==> config.mk <==
export PLATFORM = asap7
export DESIGN_NAME = fetch_unit
export DESIGN_NICKNAME = d
export VERILOG_FILES = /design/src/rtl/fetch_unit.sv
export SDC_FILE = /design/constraint.sdc
export NUM_CORES = 1
export LEC_CHECK = 0
export ABC_AREA = 1
export BUFFER_PORTS_ARGS = -buffer_cell BUFx2_ASAP7_75t_R
export CORE_AREA = 0.5 0.5 35.4 18.2
export CORNER = WC
export DETAILED_ROUTE_END_ITERATION = 16
export DIE_AREA = 0 0 35.9 18.7
export MAX_ROUTING_LAYER = M5
export SLEW_MARGIN = 20
export SYNTH_ARGS = -nofsm -noshare
export SYNTH_HDL_FRONTEND = slang
export SYNTH_SLANG_ARGS = --single-unit
==> constraint.sdc <==
# times in ps, capacitances in fF
create_clock -name clk -period 670 [get_ports clk]
set_input_delay 67 -clock clk [delete_from_list [all_inputs] [get_ports clk]]
set_output_delay 67 -clock clk [all_outputs]
set_load 10 [all_outputs]
==> src/rtl/fetch_unit.sv <==
// Instruction fetch unit: issues sequential fetch requests, queues in-order
// responses, and squashes in-flight fetches on redirect.
module fetch_unit #(
  parameter int                XLEN     = 32,
  parameter int                DEPTH    = 4,
  parameter logic [XLEN-1:0]   RESET_PC = 32'h0000_0000
) (
  input  logic              clk,
  input  logic              reset,
  output logic              imem_req_valid,
  input  logic              imem_req_ready,
  output logic [XLEN-1:0]   imem_req_addr,
  input  logic              imem_resp_valid,
  input  logic [31:0]       imem_resp_data,
  input  logic              redirect_valid,
  input  logic [XLEN-1:0]   redirect_pc,
  output logic              inst_valid_F,
  output logic [31:0]       inst_F,
  output logic [XLEN-1:0]   pc_F,
  output logic [XLEN-1:0]   pc_plus4_F,
  input  logic              dec_ready
);

  localparam int CNT_W = $clog2(DEPTH) + 1;
  localparam int PTR_W = $clog2(DEPTH);

  logic [XLEN-1:0]  fetch_pc_q, fetch_pc_d;
  logic [XLEN-1:0]  resp_pc_q, resp_pc_d;
  logic [CNT_W-1:0] count_q, count_d;
  logic [CNT_W-1:0] outstanding_q, outstanding_d;
  logic [CNT_W-1:0] drop_q, drop_d;
  logic [PTR_W-1:0] head_q, head_d;
  logic [PTR_W-1:0] tail_q, tail_d;
  logic [31:0]      inst_mem_q [DEPTH];
  logic [XLEN-1:0]  pc_mem_q   [DEPTH];

  logic             req_fire_s;
  logic             resp_take_s;
  logic             push_s;
  logic             pop_s;
  logic [CNT_W:0]   occupancy_s;
  logic [XLEN-1:0]  redirect_base_s;
  logic             unused_ok_s;

  // Queue slots plus in-flight requests bound the number of new requests.
  assign occupancy_s     = {1'b0, count_q} + {1'b0, outstanding_q};
  assign imem_req_valid  = !reset && !redirect_valid &&
                           (occupancy_s < (CNT_W+1)'(DEPTH));
  assign imem_req_addr   = fetch_pc_q;
  assign redirect_base_s = {redirect_pc[XLEN-1:2], 2'b00};
  assign unused_ok_s     = ^redirect_pc[1:0];

  assign req_fire_s  = imem_req_valid && imem_req_ready;
  assign resp_take_s = imem_resp_valid && (outstanding_q != {CNT_W{1'b0}});
  assign push_s      = resp_take_s && (drop_q == {CNT_W{1'b0}}) && !redirect_valid;
  assign pop_s       = (count_q != {CNT_W{1'b0}}) && dec_ready && !redirect_valid;

  assign inst_valid_F = (count_q != {CNT_W{1'b0}});
  assign inst_F       = inst_mem_q[head_q];
  assign pc_F         = pc_mem_q[head_q];
  assign pc_plus4_F   = pc_mem_q[head_q] + XLEN'(4);

  always_comb begin
    fetch_pc_d    = req_fire_s ? (fetch_pc_q + XLEN'(4)) : fetch_pc_q;
    resp_pc_d     = push_s ? (resp_pc_q + XLEN'(4)) : resp_pc_q;
    tail_d        = push_s ? (tail_q + PTR_W'(1)) : tail_q;
    head_d        = pop_s ? (head_q + PTR_W'(1)) : head_q;

    case ({req_fire_s, resp_take_s})
      2'b10:   outstanding_d = outstanding_q + CNT_W'(1);
      2'b01:   outstanding_d = outstanding_q - CNT_W'(1);
      default: outstanding_d = outstanding_q;
    endcase

    case ({push_s, pop_s})
      2'b10:   count_d = count_q + CNT_W'(1);
      2'b01:   count_d = count_q - CNT_W'(1);
      default: count_d = count_q;
    endcase

    if (resp_take_s && (drop_q != {CNT_W{1'b0}})) begin
      drop_d = drop_q - CNT_W'(1);
    end else begin
      drop_d = drop_q;
    end

    // Stale responses are still counted in outstanding, so after a redirect
    // every request still in flight (stale or not) is the set to discard.
    if (redirect_valid) begin
      fetch_pc_d = redirect_base_s;
      resp_pc_d  = redirect_base_s;
      count_d    = {CNT_W{1'b0}};
      head_d     = {PTR_W{1'b0}};
      tail_d     = {PTR_W{1'b0}};
      drop_d     = outstanding_d;
    end else begin
      drop_d     = drop_d;
    end
  end

  always_ff @(posedge clk) begin
    if (reset) begin
      fetch_pc_q    <= RESET_PC;
      resp_pc_q     <= RESET_PC;
      count_q       <= {CNT_W{1'b0}};
      outstanding_q <= {CNT_W{1'b0}};
      drop_q        <= {CNT_W{1'b0}};
      head_q        <= {PTR_W{1'b0}};
      tail_q        <= {PTR_W{1'b0}};
      for (int i = 0; i < DEPTH; i++) begin
        inst_mem_q[i] <= 32'h0000_0000;
        pc_mem_q[i]   <= {XLEN{1'b0}};
      end
    end else begin
      fetch_pc_q    <= fetch_pc_d;
      resp_pc_q     <= resp_pc_d;
      count_q       <= count_d;
      outstanding_q <= outstanding_d;
      drop_q        <= drop_d;
      head_q        <= head_d;
      tail_q        <= tail_d;
      if (push_s) begin
        inst_mem_q[tail_q] <= imem_resp_data;
        pc_mem_q[tail_q]   <= resp_pc_q;
      end
    end
  end

endmodule

==> out/metrics.csv <==
stage,metric,value,unit
sta,TNS Setup,-1466,ps
yosys,Mapped Cells,1832,
detailed_routing,M3 wire len,2.63,mm
cells_and_area,synthesis-to-finish area growth,15.9,%
pwr,P_leak,3980,nW
setup_path,Worst setup endpoint,pc_plus4_F[28],
pwr,pwr/cell area,3640,mW/mm^2
setup_path,Worst EP required,603,ps
cells_and_area,"commonest non-fill, non-tap cell in the layout",DFFHQNx1,
yosys,Synth area leader,DFFHQNx1,
floorplanning,die footprint,671,um^2
detailed_routing,DR pass1 iterations,4,
placement,post-placement cell area,256,um^2
run_status,failing checks,setup timing,
sta,Pins Over Slew Limit,0,
setup_path,crit path max fanout,7,
yosys,register area share after synthesis,39.0,%
cells_and_area,Final Util,45.8,%
sta,"Hold Violations, Final",0,
sta,worst slew pin tran,210,ps
yosys,Synthesis Warnings,1,
flow_run,Max Cap Viol,0,
detailed_routing,DRC violations left,0,
yosys,Post-Syn Area per Cell,0.132,um^2
clocking,CTS tree,done,
cells_and_area,ratio of cells with drive above 1 in the final layout,27.8,%
sta,Final WS setup,-85.1,ps
detailed_routing,M4 WL post-DR,551,um
clocking,Worst-path clk slew,30,ps
placement,dpl ws,1.47,ps
sta,fmax,1320,MHz
clocking,clock latency on the worst-skew pair,130,ps
floorplanning,# rows,65,
cells_and_area,Reg area,94.2,um^2
sta,final worst-path cycle share,113,%
detailed_routing,Final ANT Viol Nets,0,
min_path,Hold Crit Class,input pin to flop,
floorplanning,IO Pins,200,
floorplanning,initial core utilization,39.5,%
run_status,status,finished with violations,
clocking,TritonCTS buffer count,18,
global_route,vias in the first global route,16106,
pwr,VDD IR-drop max,1.68,mV
setup_path,Reg2Reg Setup Slack,33,ps
clocking,total clock sinks,323,
global_route,largest net degree at the start of global routing,63,
floorplanning,die span in y,18.7,um
detailed_routing,final WL,6.00,mm
sta,relative slew slack,34.3,%
clocking,CTS max path bufs,3,
floorplanning,Core Area,611,um^2
floorplanning,Die Width,35.9,um
yosys,ranking of synthesized cells by area,"DFFHQNx1 39%, OAI22x1 12%, NOR2x1 7.0%",
setup_path,Critical Path AT,688,ps
setup_path,RR Endpoint,imem_req_addr[28]$_SDFFE_PP0P_,
cells_and_area,"commonest cells after routing, fill and taps aside","321 x DFFHQNx1, 298 x BUFx2, 205 x INVx1",
detailed_routing,M2 WL,2.68,mm
cells_and_area,antenna cells,0,
setup_path,Startpoint Class,flop,
yosys,synthesized area,242,um^2
sta,clock skew,13.7,ps
cells_and_area,fillers,2939,
detailed_routing,DRT iter0 DRCs,297,
detailed_routing,Via Count,17848,
global_route,GR Overflow Total,0,
setup_path,origin of the critical flop-to-flop path,count_q[1]$_SDFFE_PP0P_,
clocking,root buffer cell,BUFx8,
setup_path,Crit. End Element,output port,
global_route,GRT Util Overall,13.7,%
cells_and_area,post-layout net count,2178,
sta,smallest hold slack,3.20,ps
placement,IO Port Bufs,191,
setup_path,Worst Reg-to-Reg Cells,8,
placement,gp weighted congestion,0.602,
cells_and_area,post-route cell area,280,um^2
yosys,Synth top area share,39.0,%
cells_and_area,multi-input logic area,127,um^2
sta,unrepaired setup endpoints after global routing,true,
sta,min Tclk post-route,755,ps
global_route,first-pass GRT wire length,8.95,mm
sta,setup violators final,23,
yosys,Cell variety after synth,38,
placement,Detailed Place HPWL,3.92,mm
detailed_routing,WL per Instance,2.63,um
setup_path,Crit Path Class,flop to output port,
yosys,"flops & latches, synth",323,
detailed_routing,drt via density,7.82,
clocking,CTS H-tree lvls,1,
sequential cells by signal, summed over array words and instances (netlist names), named ones only:
signal	count
pc_mem_q	120
tail_q	2
resp_pc_q	30
count_q	3
inst_mem_q	128
outstanding_q	3
imem_req_addr	30
drop_q	3
head_q	2
through the flow:
step,cells,power (mW)
4_1_cts,2261,1.02
3_5_place_dp,2129,0.691
3_3_place_gp,2129,0.690
5_1_grt,2281,1.04
6_report,2281,1.02
2_1_floorplan,1837,0.660
per-layer routing:
metal	vias to the layer above	GRT usage, %	share of wire [%]
M1	6727	-	-
M3	1033	19.6	44
M6	0	-	0
M4	198	2.49	9.2
M2	9890	28.1	45
M5	0	1.35	2.2
M7	-	-	0
logic make-up after synthesis:
logic type | share of synthesized area (%)
XOR/XNOR | 2.06
adder cells (fa/ha/maj) | 0.0845
flip-flops | 39.0
other | 0.0181
AO/OA/AOI/OAI | 32.0
AND/OR/NAND/NOR | 17.9
buffers and inverters | 8.99
area by class of cell:
class | instances | share of cell area, %
Clock buffer | 28 | 2.51
Clock inverter | 3 | 0.104
Inverter | 212 | 3.44
Multi-Input combinational cell | 1148 | 45.3
Sequential cell | 323 | 33.7
Tap cell | 163 | 1.70
Tie cell | 6 | 0.0938
Timing Repair Buffer | 394 | 13.0
Timing Repair inverter | 4 | 0.177
cells in the mapped netlist, drive strengths merged:
library cell,instances
NOR3,6
AO22,65
OR3,17
OAI22,200
AOI21,63
OA22,2
XOR2,27
AO32,7
NAND3,19
AO21,189
AND4,10
OR4,4
FA,1
AOI22,4
OA211,3
BUF,148
NAND2,134
TIELO,1
OR2,3
INV,212
NOR2,200
OAI21,79
AND3,27
OA21,44
AND5,1
XNOR2,4
DFFHQN,323
AND2,39
report_power, final:
group          internal (mW)  leakage, nW  switching [mW]
clock                  0.172          153           0.159
sequential             0.473          827          0.0197
combinational         0.0665         3000           0.123
repair_timing:
action	4_1_cts	5_1_grt
resized for setup	118	53
setup buffers	17	8
hold buffers	76	2
pin swaps	18	17
hold endpoints to repair	145	2
endpoints found under the setup margin	58	58
gates cloned	8	4
critical path, stage by stage (launching register included):
cell      delay, ps
DFFHQNx3        113
BUFx12f          46
INVx6            27
NOR2x1           24
NOR2x1           28
NOR2x2           26
NAND2x1          29
NOR2x1           34
NAND3x2          35
BUFx6f           39
BUFx6f           32
NOR3x2           20
XOR2x2           59
BUFx6f           34
how the worst min path moves through the flow:
stage / start / to / depth (start not counted)
final: redirect_pc[15] / imem_req_addr[15]$_SDFFE_PP0P_ / 4
after global routing: redirect_pc[29] / imem_req_addr[29]$_SDFFE_PP0P_ / 4
after CTS: imem_resp_data[30] / inst_mem_q[3][30]$_DFFE_PP_ / 3
after detailed placement: inst_mem_q[1][18]$_SDFFCE_PN0P_ / inst_mem_q[1][18]$_SDFFCE_PN0P_ / 1
after global placement: inst_mem_q[0][31]$_SDFFCE_PN0P_ / inst_mem_q[0][31]$_SDFFCE_PN0P_ / 1
after floorplan: inst_mem_q[0][31]$_SDFFCE_PN0P_ / inst_mem_q[0][31]$_SDFFCE_PN0P_ / 1
Power figures use the tool's default switching activity.
